[config.mk]
export PLATFORM = ihp-sg13g2
export DESIGN_NAME = spi_master_tx
export DESIGN_NICKNAME = d
export VERILOG_FILES = /design/src/rtl/spi_master_tx.sv
export SDC_FILE = /design/constraint.sdc
export NUM_CORES = 1
export LEC_CHECK = 0
export BUFFER_PORTS_ARGS = -buffer_cell sg13g2_buf_1
export CORE_MARGIN = 22
export CORE_UTILIZATION = 45
export CTS_BUF_LIST = sg13g2_buf_4 sg13g2_buf_8 sg13g2_buf_16
export CTS_CLUSTER_DIAMETER = 60
export DETAILED_ROUTE_END_ITERATION = 8
export MAX_ROUTING_LAYER = Metal4
export PLACE_DENSITY_LB_ADDON = 0.08
export SYNTH_ARGS = -nofsm -noshare
export SYNTH_HDL_FRONTEND = slang
export SYNTH_SLANG_ARGS = --single-unit
[constraint.sdc]
create_clock -name clk -period 4.4 [get_ports clk]
set_clock_uncertainty 0.15 [all_clocks]
set_input_delay 0.22 -clock clk [delete_from_list [all_inputs] [get_ports clk]]
set_output_delay 0.22 -clock clk [all_outputs]
set_load 0.1 [all_outputs]
[src/rtl/spi_master_tx.sv]
// SPI master, CPHA=0, MSB first: one frame of 1..DWIDTH bits per start request.
// Every output is registered; busy covers the frame plus a CLKDIV-cycle inter-frame gap.
module spi_master_tx #(
  parameter int   DWIDTH = 32,
  parameter logic CPOL   = 1'b1,
  parameter int   CLKDIV = 4,
  localparam int  NBW    = $clog2(DWIDTH) + 1
) (
  input  logic              clk,
  input  logic              reset,
  input  logic              start,
  input  logic [DWIDTH-1:0] tx_data,
  input  logic [NBW-1:0]    nbits,
  output logic              busy,
  output logic              done,
  output logic [DWIDTH-1:0] rx_data,
  output logic              spi_ss_n,
  output logic              spi_sclk,
  output logic              spi_mosi,
  input  logic              spi_miso
);

  if (CLKDIV < 1) begin : g_bad_clkdiv
    $error("spi_master_tx: CLKDIV must be 1 or more");
  end
  if (DWIDTH < 2) begin : g_bad_dwidth
    $error("spi_master_tx: DWIDTH must be 2 or more");
  end

  localparam int CW = (CLKDIV > 1) ? $clog2(CLKDIV) : 1;
  localparam logic [CW-1:0] CNT_LAST = CW'(CLKDIV - 1);

  localparam logic [2:0] S_IDLE  = 3'd0;
  localparam logic [2:0] S_SETUP = 3'd1;
  localparam logic [2:0] S_LEAD  = 3'd2;
  localparam logic [2:0] S_TRAIL = 3'd3;
  localparam logic [2:0] S_HOLD  = 3'd4;
  localparam logic [2:0] S_GAP   = 3'd5;

  logic [2:0]        state;
  logic [CW-1:0]     cnt;
  logic              cnt_end;
  logic [NBW-1:0]    bits_left;
  logic [NBW-1:0]    n_eff;
  logic [DWIDTH-1:0] tx_sh;
  logic [DWIDTH-1:0] tx_next;
  logic [DWIDTH-1:0] tx_aligned;
  logic [DWIDTH-1:0] rx_sh;

  always_comb begin
    n_eff = nbits;
    if (nbits == '0 || nbits > NBW'(DWIDTH)) n_eff = NBW'(DWIDTH);
  end

  // Left-align the payload so the first bit to send is always the shifter MSB.
  assign tx_aligned = tx_data << (NBW'(DWIDTH) - n_eff);
  assign tx_next    = tx_sh << 1;
  assign cnt_end    = (cnt == CNT_LAST);

  always_ff @(posedge clk) begin
    if (reset) begin
      state     <= S_IDLE;
      cnt       <= '0;
      bits_left <= '0;
      tx_sh     <= '0;
      rx_sh     <= '0;
      busy      <= 1'b0;
      done      <= 1'b0;
      rx_data   <= '0;
      spi_ss_n  <= 1'b1;
      spi_sclk  <= CPOL;
      spi_mosi  <= 1'b0;
    end else begin
      done <= 1'b0;
      if (state != S_IDLE) cnt <= cnt_end ? '0 : cnt + CW'(1);
      case (state)
        S_IDLE: begin
          if (start) begin
            state     <= S_SETUP;
            cnt       <= '0;
            busy      <= 1'b1;
            spi_ss_n  <= 1'b0;
            tx_sh     <= tx_aligned;
            spi_mosi  <= tx_aligned[DWIDTH-1];
            bits_left <= n_eff;
            rx_sh     <= '0;
          end
        end
        S_SETUP: begin
          if (cnt_end) begin
            state    <= S_LEAD;
            spi_sclk <= ~CPOL;
          end
        end
        S_LEAD: begin
          if (cnt_end) begin
            state     <= S_TRAIL;
            spi_sclk  <= CPOL;
            rx_sh     <= {rx_sh[DWIDTH-2:0], spi_miso};
            bits_left <= bits_left - NBW'(1);
            // The last bit stays on mosi until slave select is released.
            if (bits_left != NBW'(1)) begin
              tx_sh    <= tx_next;
              spi_mosi <= tx_next[DWIDTH-1];
            end
          end
        end
        S_TRAIL: begin
          if (cnt_end) begin
            if (bits_left == '0) begin
              state <= S_HOLD;
            end else begin
              state    <= S_LEAD;
              spi_sclk <= ~CPOL;
            end
          end
        end
        S_HOLD: begin
          if (cnt_end) begin
            state    <= S_GAP;
            spi_ss_n <= 1'b1;
            spi_mosi <= 1'b0;
            done     <= 1'b1;
            rx_data  <= rx_sh;
          end
        end
        S_GAP: begin
          if (cnt_end) begin
            state <= S_IDLE;
            busy  <= 1'b0;
          end
        end
        default: state <= S_IDLE;
      endcase
    end
  end

endmodule
==> impl_results.rst, run 1 <==
.. list-table::
   :header-rows: 1

   * - Metric
     - Value
   * - Total count of hold-check failures in the final report
     - 0
   * - Netlist Area Pre-Place
     - 13,200 um^2
   * - CP top delay family
     - buffers and inverters
   * - Sequential cell fraction of total power
     - 0.559
   * - Slew at the pin closest to its max-slew limit
     - 0.456 ns
   * - Synthesized area divided by synthesized cell count
     - 14.6 um^2
   * - Switching fraction of total power
     - 0.190
   * - Detailed-route wire length
     - 28.4 mm
   * - Number of remaining DRC errors
     - 0
   * - Antenna violations before repair
     - 0
   * - Ratio of final minimum period to clock period
     - 0.474
   * - Die Span Y
     - 215 um
   * - Max-fanout violation count
     - 1
   * - Maximum VDD drop
     - 4.91 mV
   * - Clock-pin slew reported for the worst setup and hold paths after clock tree synthesis
     - 0.03 ns
   * - Initial standard-cell utilization of the core
     - 0.454
   * - Overall fraction of global-route tracks in use
     - 0.118
   * - Clock Sinks
     - 111
   * - Ratio of cells with drive above 1 in the final layout
     - 0.0241
   * - Max-cap check violation count
     - 0
   * - Largest family of logic cells by synthesized area
     - simple AND/OR/NAND/NOR gates
   * - 1st-pass router iterations
     - 5
   * - Average via count per standard cell
     - around 6.3
   * - Root Buffer
     - buf_8
   * - Register-to-register setup slack
     - 2.45 ns
   * - Post-CTS setup repair buffer count
     - 0
   * - Crit-path cells
     - buf_1 -> buf_1 -> buf_1 -> buf_1 -> nand3b_1 -> buf_1 -> nor2_1 -> nor3_1 -> a221oi_1 -> inv_1 -> a221oi_1 -> a21oi_1
   * - Netlist cell types
     - 37
   * - Compound-gate portion of the synthesized area
     - 0.210
   * - Crit path largest cell delay
     - 0.35 ns
   * - Setup Crit Path Kind
     - in2reg
   * - Total power divided by cell area
     - 168 nW/um^2
   * - Simple-gate share of the synthesized area
     - 0.230
   * - NetSw
     - 480 uW
   * - Via count of the first global-routing pass
     - 7,158
   * - Portion of total power attributed to combinational logic
     - 0.116
   * - Destination of the worst hold path
     - cnt[0]
   * - Clock latency on the worst-skew pair
     - 0.31 ns
   * - Reported leakage power
     - 0.927 uW
   * - Worst Reg-to-Reg Cells
     - 8
   * - Placed instance count
     - between 1,000 and 1,500
   * - Share of power burned in the clock network
     - 0.326
   * - Critical path arrival
     - 2.12 ns
   * - Total internal power
     - 2050 uW
   * - Global route total overflow
     - 0
   * - Buffer and inverter count on the worst path
     - 6
   * - Multiplexer share of the synthesized area
     - 0.0591
   * - Required arrival time at the worst endpoint
     - between 4 and 5 ns
   * - Max frequency
     - 0.479 GHz
   * - Gate Count Post-Synth
     - between 900 and 1,000
   * - Path category of the worst min-delay check
     - in2reg
   * - Reg2Reg Launch Point
     - bits_left[3]
   * - Post-Route Setup TNS
     - 0 ns
   * - Die outline width
     - 215 um
   * - Number of nets still failing antenna checks after routing
     - 0
   * - CTS tree
     - done
   * - Detailed-route via count
     - 7,011
   * - Clk buf depth
     - 2
   * - Crit path time final
     - 2.09 ns
   * - Wire length of the first global-routing pass
     - about 45 mm
   * - Cell count of the worst hold path
     - 4
   * - Run status
     - finished with violations
   * - Leading cell type in the layout, fill and taps excluded
     - buf_1
   * - Hpwl dp
     - 22.9 mm
   * - Port Buffer Count
     - 78
   * - Final non-filler cell total
     - 1,120
   * - DRT iter0 DRCs
     - slightly above 400
   * - Area added between synthesis and finish
     - 14.1%
   * - Most common cell on crit path
     - buf_1
   * - Count of inserted tapcells
     - 0
   * - Sequential-to-total area share from yosys stat
     - 0.411
   * - Slowest cell on the critical path
     - a221oi_1
   * - Ys flop type
     - dfrbpq_1
   * - Routed length per instance
     - 25.4 um
   * - Area inside the core boundary
     - 29,100 um^2
   * - Final Max Slew Viols
     - 0
   * - Remaining max-slew budget at the tightest pin
     - 0.818
   * - Violations in the final reports
     - max-fanout violations
   * - Total of fill cells in the finished design
     - about 1,800
   * - Floorplan row count
     - 45
   * - Number of top-level pins
     - 79
   * - RR Endpoint
     - tx_sh[5]
   * - Endpoint kind of the worst setup timing path
     - register
   * - FF+latch count, synth
     - 111
   * - Top library cells by usage in the layout, fill and taps aside
     - 173 x buf_1, 111 x dfrbpq_1, 111 x tiehi
   * - Routability congestion estimate from global placement
     - 0.648
   * - H-tree levels
     - 4
   * - Yosys synthesis warning count
     - 1
   * - Clock buffers created by TritonCTS
     - 17
   * - XOR/XNOR share of the synthesized area
     - 0.00110
   * - Final-report setup violation count
     - 0
   * - Largest net degree at the start of global routing
     - 17
   * - Final-stage net count
     - 1,163
   * - Startpoint Class
     - primary input
   * - Unrepaired setup endpoints after global routing
     - no
   * - HP Start
     - start
   * - Total Die Area
     - 46,400 um^2
   * - Inserted Diodes
     - 0
   * - Highest net fanout along the worst path
     - 8
==> worst max path at each step <==
stage / startpoint / end / slack (ns) / cells after the start
4_1_cts: nbits[1] / tx_sh[30] / 2.36 / 12
6_report: nbits[1] / tx_sh[30] / 2.31 / 12
3_5_place_dp: nbits[1] / tx_sh[30] / 2.05 / 12
3_3_place_gp: nbits[1] / tx_sh[13] / 2.09 / 10
2_1_floorplan: nbits[0] / tx_sh[23] / 2.88 / 9
5_1_grt: nbits[1] / tx_sh[30] / 2.17 / 12
==> power by group through the flow <==
stage	Clock, uW	Combinational (uW)	Sequential, uW
5_1_grt	878	326	1420
4_1_cts	844	290	1420
3_3_place_gp	0	289	1430
3_5_place_dp	0	288	1430
6_report	825	293	1420
2_1_floorplan	0	216	1430
==> cell families (layout without fill, tap and decap cells) <==
| family | after synthesis | count (layout) |
|---|---|---|
| AO/OA/AOI/OAI | 268 | 268 |
| XOR/XNOR | 1 | 1 |
| buffers and inverters | 120 | 224 |
| flip-flops | 111 | 111 |
| multiplexers | 42 | 42 |
| other | 1 | 111 |
| AND/OR/NAND/NOR | 363 | 363 |
==> metal layers <==
layer | up-vias | global-route usage | wire, um
Metal1 | 3621 | - | -
Metal2 | 3224 | 0.221 | 15300
Metal3 | 166 | 0.128 | 12100
Metal4 | 0 | 0.00117 | 1020
Metal5 | - | - | 0
==> metrics by stage <==
step                      cell area (um^2)  total power [uW]   util  setup slack, ns  hold slack, ns
after global routing                 15100              2620  0.518             2.17          0.0813
after detailed placement             14300              1720  0.491             2.05           0.137
after global placement               14300              1720  0.491             2.09           0.137
after floorplan                      14000              1650      -             2.88           0.124
after CTS                            15100              2550  0.518             2.36          0.0702
final                                15100              2530  0.518             2.31          0.0850
==> tightest hold or removal path: stages <==
cell     delay [ns]
buf_1          0.10
nor3_1         0.07
a21oi_1        0.08
nor2_1         0.03
==> repair_timing <==
item	CTS	global route
hold buffers	2	0
gates resized for setup	0	0
endpoints found under the hold margin	3	0
==> cell type report <==
type / instances / area (um^2) / share of cell area
sequential: 111 / 5440 / 0.360
multi-input combinational: 674 / 6630 / 0.439
timing repair buffer: 175 / 1290 / 0.0854
inverter: 31 / 172 / 0.0114
tie: 111 / 806 / 0.0534
clock buffer: 17 / 749 / 0.0497
clock inverter: 1 / 5.44 / 0.000361
==> synth_stat cells (all sizes together), types with 2 or more instances <==
cell type / count / share of area
dfrbpq: 111 / 0.41
nand2: 110 / 0.061
nor2: 105 / 0.058
buf: 89 / 0.074
o21ai: 79 / 0.054
a21oi: 78 / 0.054
a22oi: 63 / 0.052
mux2: 41 / 0.056
a221oi: 36 / 0.040
inv: 31 / 0.013
nand3: 26 / 0.018
nor3: 26 / 0.018
nand2b: 20 / 0.014
nor2b: 19 / 0.014
nand4: 13 / 0.011
or2: 13 / 0.0089
a21o: 12 / 0.012
nor4: 8 / 0.0074
and2: 7 / 0.0048
and3: 5 / 0.0048
or3: 5 / 0.0048
and4: 3 / 0.0033
nand3b: 2 / 0.0019
==> registers in the layout, summed over array words and instances (netlist names) <==
name	count
state	3
rx_sh	32
done	1
bits_left	6
spi_mosi	1
spi_ss_n	1
cnt	2
rx_data	32
spi_sclk	1
busy	1
tx_sh	31
Power figures use the tool's default switching activity.
==> run 2: changes to the inputs <==
--- a/config.mk
+++ b/config.mk
@@ -5,6 +5,7 @@
 export SDC_FILE = /design/constraint.sdc
 export NUM_CORES = 1
 export LEC_CHECK = 0
+export ABC_AREA = 1
 export BUFFER_PORTS_ARGS = -buffer_cell sg13g2_buf_1
 export CORE_MARGIN = 22
 export CORE_UTILIZATION = 45
==> constraint.sdc (replaced) <==
create_clock -name clk -period 2.15 [get_ports clk]
set_clock_uncertainty 0.15 [all_clocks]
set_input_delay 0.1075 -clock clk [delete_from_list [all_inputs] [get_ports clk]]
set_output_delay 0.1075 -clock clk [all_outputs]
set_load 0.1 [all_outputs]
==> impl_results.rst, run 2 <==
.. list-table::
   :header-rows: 1

   * - Metric
     - Value
   * - Global-route track usage on Metal4
     - 0.000104 (-0.00106)
   * - Global route total overflow
     - 0 (unchanged)
   * - Final non-filler cell total
     - 1,138 (+1.6%)
   * - Share of power burned in the clock network
     - 0.269 (-0.057)
   * - Largest net degree at the start of global routing
     - 17 (unchanged)
   * - Clock Sinks
     - 111 (unchanged)
   * - Setup Crit Path Kind
     - reg2reg
   * - Total count of hold-check failures in the final report
     - 0 (unchanged)
   * - Floorplan row count
     - 42 (-6.7%)
   * - Detail Route Metal4 WL
     - 528 um (-48%)
   * - Area inside the core boundary
     - 25,800 um^2 (-11%)
   * - Placed instance count
     - 1,117 (+1.5%)
   * - Synthesized area divided by synthesized cell count
     - 13.3 um^2 (-8.6%)
   * - Crit-path cells
     - nor2_2 -> inv_1 -> nor2_1 -> nand2_1 -> inv_1 -> nor2_2 -> buf_1 -> buf_1 -> buf_1 -> buf_1 -> a22oi_1 -> nor2_1
   * - Final-stage net count
     - 1,181 (+1.5%)
   * - Detailed-route via count
     - 6,203 (-12%)
   * - Startpoint Class
     - register
   * - Slowest cell on the critical path
     - dfrbpq_1
   * - Clock latency on the worst-skew pair
     - 0.31 ns (about the same)
   * - Wire length of the first global-routing pass
     - 38.2 mm (-16%)
   * - Leading cell type in the layout, fill and taps excluded
     - nand2_1
   * - Root Buffer
     - buf_8
   * - Crit path largest cell delay
     - 0.22 ns (-0.13 ns)
   * - Switching fraction of total power
     - 0.249 (+0.0594)
   * - Netlist Area Pre-Place
     - 12,000 um^2 (-9.4%)
   * - Gate Count Post-Synth
     - 898 (-0.88%)
   * - Post-placement cell area
     - 13,500 um^2 (-5.8%)
   * - Ys flop type
     - dfrbpq_1
   * - Endpoint kind of the worst setup timing path
     - register
   * - Busiest layer in global routing
     - Metal2
   * - Number of remaining DRC errors
     - 0 (unchanged)
   * - HP Start
     - tx_data[0]
   * - Most common cell on crit path
     - buf_1
   * - Final Power
     - 6250 uW (+150%)
   * - Total power divided by cell area
     - 438 nW/um^2 (+160%)
   * - H-tree levels
     - 4 (unchanged)
   * - Number of top-level pins
     - 79 (unchanged)
   * - Routability congestion estimate from global placement
     - 0.631 (-2.5%)
   * - Total Die Area
     - 42,900 um^2 (-7.5%)
   * - Metal2 usage
     - 0.199 (-0.0226)
   * - Sequential-to-total area share from yosys stat
     - 0.454 (+0.0426)
   * - Routed length per instance
     - 20.8 um (-18%)
   * - Area of all placed cells without fillers
     - 14,300 um^2 (-5.4%)
   * - Average via count per standard cell
     - 5.45 (-13%)
   * - Ratio of final minimum period to clock period
     - 0.853
   * - Cell types with the largest area share after synthesis
     - dfrbpq_1 45%, nand2_1 13%, o21ai_1 7.9%
   * - Critical Path Start
     - state[2]
   * - Via count of the first global-routing pass
     - 6,370 (-11%)
   * - Sequential cell fraction of total power
     - 0.521 (-0.038)
   * - Post-Route Setup TNS
     - 0 ns (unchanged)
   * - Post-CTS setup repair buffer count
     - 0 (unchanged)
   * - Overall fraction of global-route tracks in use
     - 0.105 (-0.0124)
   * - Metal2 Wirelength
     - 13.0 mm (-15%)
   * - Final standard cell utilization of the core
     - 0.553 (+0.0351)
   * - Portion of total power attributed to combinational logic
     - 0.211 (+0.095)
   * - Detailed-route wire length
     - 23.7 mm (-17%)
   * - Clock buffers created by TritonCTS
     - 17 (unchanged)
   * - Area share of the leading cell type in the synthesized netlist
     - 0.454 (+0.0426)
   * - NetSw
     - 1560 uW (+220%)
   * - Yosys synthesis warning count
     - 1 (unchanged)
   * - FF+latch count, synth
     - 111 (unchanged)
   * - Top library cells by usage in the layout, fill and taps aside
     - 219 x nand2_1, 164 x buf_1, 111 x dfrbpq_1, 111 x tiehi, 105 x o21ai_1
   * - Reported leakage power
     - 0.771 uW (-17%)
   * - Remaining max-slew budget at the tightest pin
     - 0.825 (+0.00714)
   * - Reg2Reg Launch Point
     - state[2]
   * - Die Span Y
     - 207 um (-3.8%)
   * - Biggest area consumer among synthesized cells
     - dfrbpq_1
   * - DRT iter0 DRCs
     - 301 (-27%)
   * - Highest net fanout along the worst path
     - 8 (unchanged)
   * - Hpwl dp
     - 19.4 mm (-15%)
   * - Netlist cell types
     - 26 (-30%)
   * - Initial standard-cell utilization of the core
     - 0.464 (+0.0101)
   * - Unrepaired setup endpoints after global routing
     - no
   * - 1st-pass router iterations
     - 5 (unchanged)
   * - Slew at the pin closest to its max-slew limit
     - 0.438 ns (-0.0179 ns)
   * - Max-fanout violation count
     - 1 (unchanged)
   * - Inserted Diodes
     - 0 (unchanged)
   * - Max frequency
     - roughly 0.55 GHz
   * - Dominant cell by count in the synthesized netlist
     - nand2_1
   * - Count of inserted tapcells
     - 0 (unchanged)
   * - Path category of the worst min-delay check
     - in2reg
   * - CTS tree
     - done
   * - Crit path time final
     - around 1.8 ns
   * - Synth top cells by count
     - 219 x nand2_1, 111 x dfrbpq_1, 105 x o21ai_1
   * - Run status
     - finished with violations
   * - Number of nets still failing antenna checks after routing
     - 0 (unchanged)
   * - Critical path arrival
     - 1.87 ns (-0.25 ns)
   * - Max-cap check violation count
     - 0 (unchanged)
   * - Area added between synthesis and finish
     - 19.1%
   * - Ratio of cells with drive above 1 in the final layout
     - 0.0325 (+0.00841)
   * - Required arrival time at the worst endpoint
     - 2.18 ns (-2.25 ns)
   * - Port Buffer Count
     - 78 (unchanged)
   * - Regs by FF count
     - rx_data (32), rx_sh (32), tx_sh (31)
   * - Clk buf depth
     - 2 (unchanged)
   * - Total of fill cells in the finished design
     - 1,540 (-13%)
   * - Maximum VDD drop
     - 27.4 mV (+460%)
   * - Metal3 wire length
     - 10.1 mm (-16%)
   * - Clock-pin slew reported for the worst setup and hold paths after clock tree synthesis
     - 0.03 ns (about the same)
   * - Antenna violations before repair
     - 0 (unchanged)
   * - Total internal power
     - 4700 uW (+130%)
   * - Die outline width
     - 207 um (-3.8%)
   * - Final Max Slew Viols
     - 0 (unchanged)
   * - Violations in the final reports
     - max-fanout violations
   * - Final-report setup violation count
     - 0 (unchanged)
   * - Metal3 Track Usage GR
     - 0.114 (-0.0133)
run 2: cell types whose count changed in the layout (fill, tap and decap cells not counted), moves of 10 or more:
cell      previous run  this run
nand2_1            108       219
nand3_1             26        83
mux2_1              41         0
inv_1               30        68
a221oi_1            36         4
a22oi_1             63        36
o21ai_1             79       105
nor2_1             103        80
nor3_1              25         4
or2_1               13         0
nand4_1             13         2
nor2b_1             17         7
run 2: worst paths after layout:
path | slack [ns] | cells after the start | to
setup reg to reg | 0.32 | 12 | rx_sh[11]
hold / removal | 0.04 | 4 | tx_sh[0]
hold reg to reg | 0.14 | 2 | rx_data[9]
setup / recovery | 0.32 | 12 | rx_sh[11]
run 2: per-stage QoR:
step	worst slack [ns]	hold slack, ns
floorplan	0.763	0.0859
global placement	0.241	0.136
detailed placement	0.206	0.136
CTS	0.291	0.0231
global route	0.133	0.0183
finish	0.317	0.0373
run 2: routing by layer:
layer | vias up | part of all wire
Metal5 | - | 0
Metal4 | 0 | 0.022
Metal3 | 83 | 0.43
Metal2 | 2689 | 0.55
Metal1 | 3431 | -
run 2: area by class of cell:
class                   count  area (um^2)  area share
tie cells                 111          806      0.0564
flip-flops and latches    111         5440       0.381
repair buffers            172         1310      0.0920
multi-input cells         654         5550       0.389
clock buffers              17          749      0.0525
inverters                  72          415      0.0291
clock inverters             1         5.44    0.000381
run 2: kinds of logic (layout without fill, tap and decap cells):
family	after synthesis	after routing	synth area share
DFF	111	111	0.454
AOI/OAI and AO/OA	228	228	0.183
buffers and inverters	132	262	0.0825
other	1	111	0.000606
and+or+nand+nor	424	424	0.278
xor gates and xnor gates	2	2	0.00242
run 2: worst max-delay path: cells and delay by family (launching register included):
kind | cells | cell delay (ns)
AND/OR/NAND/NOR | 5 | 0.41
AO/OA/AOI/OAI | 1 | 0.08
flip-flops | 1 | 0.22
buffers and inverters | 6 | 0.85
run 2: power groups by stage:
stage / registers, uW / logic, uW / clock network (uW)
after floorplan: 3340 / 925 / 0
after detailed placement: 3280 / 1300 / 0
after global routing: 3280 / 1490 / 1790
after global placement: 3280 / 1310 / 0
after CTS: 3260 / 1320 / 1710
final: 3260 / 1320 / 1680
run 2: what timing repair did:
item / CTS / global route
gates resized for setup: 0 / 0
hold endpoints to repair: 15 / 0
hold buffers: 3 / 0
==> run 3: changes to the inputs <==
==> constraint.sdc (replaced) <==
create_clock -name clk -period 2.4 [get_ports clk]
set_clock_uncertainty 0.15 [all_clocks]
set_input_delay 0.12 -clock clk [delete_from_list [all_inputs] [get_ports clk]]
set_output_delay 0.12 -clock clk [all_outputs]
set_load 0.1 [all_outputs]
==> impl_results.rst, run 3 (synthesized netlist as in run 2, its figures left out) <==
.. list-table::
   :header-rows: 1

   * - Metric
     - Value
   * - Regs by FF count
     - rx_data (32), rx_sh (32), tx_sh (31)
   * - Required arrival time at the worst endpoint
     - 2.42 ns (+0.24 ns)
   * - Leading cell type in the layout, fill and taps excluded
     - nand2_1
   * - Top library cells by usage in the layout, fill and taps aside
     - 219 x nand2_1, 161 x buf_1, 111 x dfrbpq_1, 111 x tiehi, 105 x o21ai_1
   * - Port Buffer Count
     - 78 (unchanged)
   * - Total power divided by cell area
     - 392 nW/um^2 (-11%)
   * - Run status
     - finished with violations
   * - Highest net fanout along the worst path
     - 8 (unchanged)
   * - Hpwl dp
     - 19.4 mm (+0.13%)
   * - DRT iter0 DRCs
     - 311 (+3.3%)
   * - Total of fill cells in the finished design
     - 1,580 (+2.6%)
   * - Clock-pin slew reported for the worst setup and hold paths after clock tree synthesis
     - 0.03 ns (about the same)
   * - Post-CTS setup repair buffer count
     - 0 (unchanged)
   * - Final Max Slew Viols
     - 0 (unchanged)
   * - Via count of the first global-routing pass
     - 6,330 (-0.63%)
   * - Clock latency on the worst-skew pair
     - 0.30 ns (about the same)
   * - Reported leakage power
     - 0.765 uW (-0.76%)
   * - Ratio of cells with drive above 1 in the final layout
     - 0.0300 (-0.00248)
   * - Max-cap check violation count
     - 0 (unchanged)
   * - Critical path arrival
     - 1.84 ns (-0.03 ns)
   * - CTS tree
     - done
   * - Final non-filler cell total
     - 1,132 (-0.53%)
   * - Detailed-route via count
     - 6,181 (-0.35%)
   * - Slowest cell on the critical path
     - dfrbpq_1
   * - Inserted Diodes
     - 0 (unchanged)
   * - Number of remaining DRC errors
     - 0 (unchanged)
   * - Number of nets still failing antenna checks after routing
     - 0 (unchanged)
   * - Detail Route Metal4 WL
     - 589 um (+12%)
   * - Post-Route Setup TNS
     - 0 ns (unchanged)
   * - Slew at the pin closest to its max-slew limit
     - 0.434 ns (-0.00468 ns)
   * - Setup Crit Path Kind
     - reg2reg
   * - Ratio of final minimum period to clock period
     - 0.757 (-0.0959)
   * - Final Power
     - 5570 uW (-11%)
   * - CP top delay family
     - buffers and inverters
   * - 1st-pass router iterations
     - 4 (-1)
   * - Violations in the final reports
     - max-fanout violations
   * - Area of all placed cells without fillers
     - 14,200 um^2 (-0.55%)
   * - Max frequency
     - 0.551 GHz (+0.94%)
   * - Number of top-level pins
     - 79 (unchanged)
   * - Total count of hold-check failures in the final report
     - 0 (unchanged)
   * - Metal3 wire length
     - 10.1 mm (-0.47%)
   * - Buffer and inverter count on the worst path
     - 6 (unchanged)
   * - Worst hold margin
     - 0.0542 ns (+0.0169 ns)
   * - Crit path largest cell delay
     - 0.21 ns (about the same)
   * - Startpoint Class
     - register
   * - Antenna violations before repair
     - 0 (unchanged)
   * - Final-report setup violation count
     - 0 (unchanged)
   * - Average via count per standard cell
     - 5.46 (+0.17%)
   * - Clk buf depth
     - 2 (unchanged)
   * - Placed instance count
     - 1,111 (-0.54%)
   * - Crit-path cells
     - nor2_2 -> inv_1 -> nor2_2 -> inv_4 -> nor2_2 -> nor2_2 -> inv_4 -> nand2_2 -> inv_2 -> buf_1 -> buf_1 -> o21ai_1 -> a21oi_1
   * - Max-fanout violation count
     - 1 (unchanged)
   * - Floorplan row count
     - 42 (unchanged)
   * - Crit path time final
     - 1.82 ns (-0.0170 ns)
   * - Clock buffers created by TritonCTS
     - 17 (unchanged)
   * - Metal2 Wirelength
     - 12.9 mm (-0.77%)
   * - Area added between synthesis and finish
     - 18.5%
   * - Clock Sinks
     - 111 (unchanged)
   * - Endpoint kind of the worst setup timing path
     - register
   * - Final-stage net count
     - 1,175 (-0.51%)
   * - Wire length of the first global-routing pass
     - 38.2 mm (about the same)
   * - Detailed-route wire length
     - 23.6 mm (-0.36%)
   * - Routed length per instance
     - 20.8 um (+0.16%)
   * - Path category of the worst min-delay check
     - in2reg
   * - H-tree levels
     - 4 (unchanged)
   * - Overall fraction of global-route tracks in use
     - 0.105 (about the same)
   * - Remaining max-slew budget at the tightest pin
     - 0.827 (+0.00187)
   * - Area inside the core boundary
     - 25,800 um^2 (unchanged)
   * - Unrepaired setup endpoints after global routing
     - no
   * - Total Die Area
     - 42,900 um^2 (unchanged)
   * - Initial standard-cell utilization of the core
     - 0.464 (unchanged)
   * - Global route total overflow
     - 0 (unchanged)
   * - Routability congestion estimate from global placement
     - 0.635 (+0.67%)
   * - Root Buffer
     - buf_8
   * - Post-placement cell area
     - 13,400 um^2 (-0.58%)
   * - Most common cell on crit path
     - nor2_2
   * - Maximum VDD drop
     - 6.09 mV (-78%)
   * - Die outline width
     - 207 um (unchanged)
   * - Count of inserted tapcells
     - 0 (unchanged)
   * - Die Span Y
     - 207 um (unchanged)
   * - Largest net degree at the start of global routing
     - 17 (unchanged)
-- run 3: changes by cell type in the layout (fill, tap and decap cells not counted) --
cell,change
buf_1,-3
buf_8,-2
buf_2,-1
-- run 3: per-layer routing --
layer / global-route usage / part of all wire
Metal2: 0.198 / 0.55
Metal5: - / 0
Metal3: 0.114 / 0.43
Metal4: 0.000416 / 0.025
-- run 3: worst paths after layout --
kind	startpoint	cells after the start	end	slack, ns
setup / recovery	state[2]	13	tx_sh[14]	0.58
hold / removal	tx_data[0]	4	tx_sh[0]	0.05
setup reg to reg	state[2]	13	tx_sh[14]	0.58
hold reg to reg	rx_data[20]	2	rx_data[20]	0.14
-- run 3: where the power goes --
part | switching, uW | internal (uW)
Clock | 491 | 998
Combinational | 791 | 367
Sequential | 92.5 | 2830
-- run 3: per-stage QoR --
stage               worst slack (ns)  utilization
CTS                            0.564        0.550
detailed placement             0.345        0.519
floorplan                       1.01            -
global placement               0.375        0.519
global route                   0.370        0.550
finish                         0.584        0.550
-- run 3: layout make-up --
type | instances | area, um^2 | area share
Timing Repair Buffer | 166 | 1240 | 0.0870
Multi-Input combinational cell | 654 | 5550 | 0.391
Inverter | 72 | 415 | 0.0293
Sequential cell | 111 | 5440 | 0.383
Clock buffer | 17 | 749 | 0.0528
Tie cell | 111 | 806 | 0.0567
Clock inverter | 1 | 5.44 | 0.000383
-- run 3: timing repair --
action                                 CTS  global route
resized for setup                        0             0
endpoints found under the hold margin    9             0
hold buffers                             3             0
-- run 3: worst reg2reg max path, stage delays in order (launching register included) --
cell      delay [ns]
dfrbpq_1        0.21
nor2_2          0.08
inv_1           0.06
nor2_2          0.09
inv_4           0.06
nor2_2          0.14
nor2_2          0.14
inv_4           0.06
nand2_2         0.12
inv_2           0.12
buf_1           0.14
buf_1           0.18
o21ai_1         0.10
a21oi_1         0.07
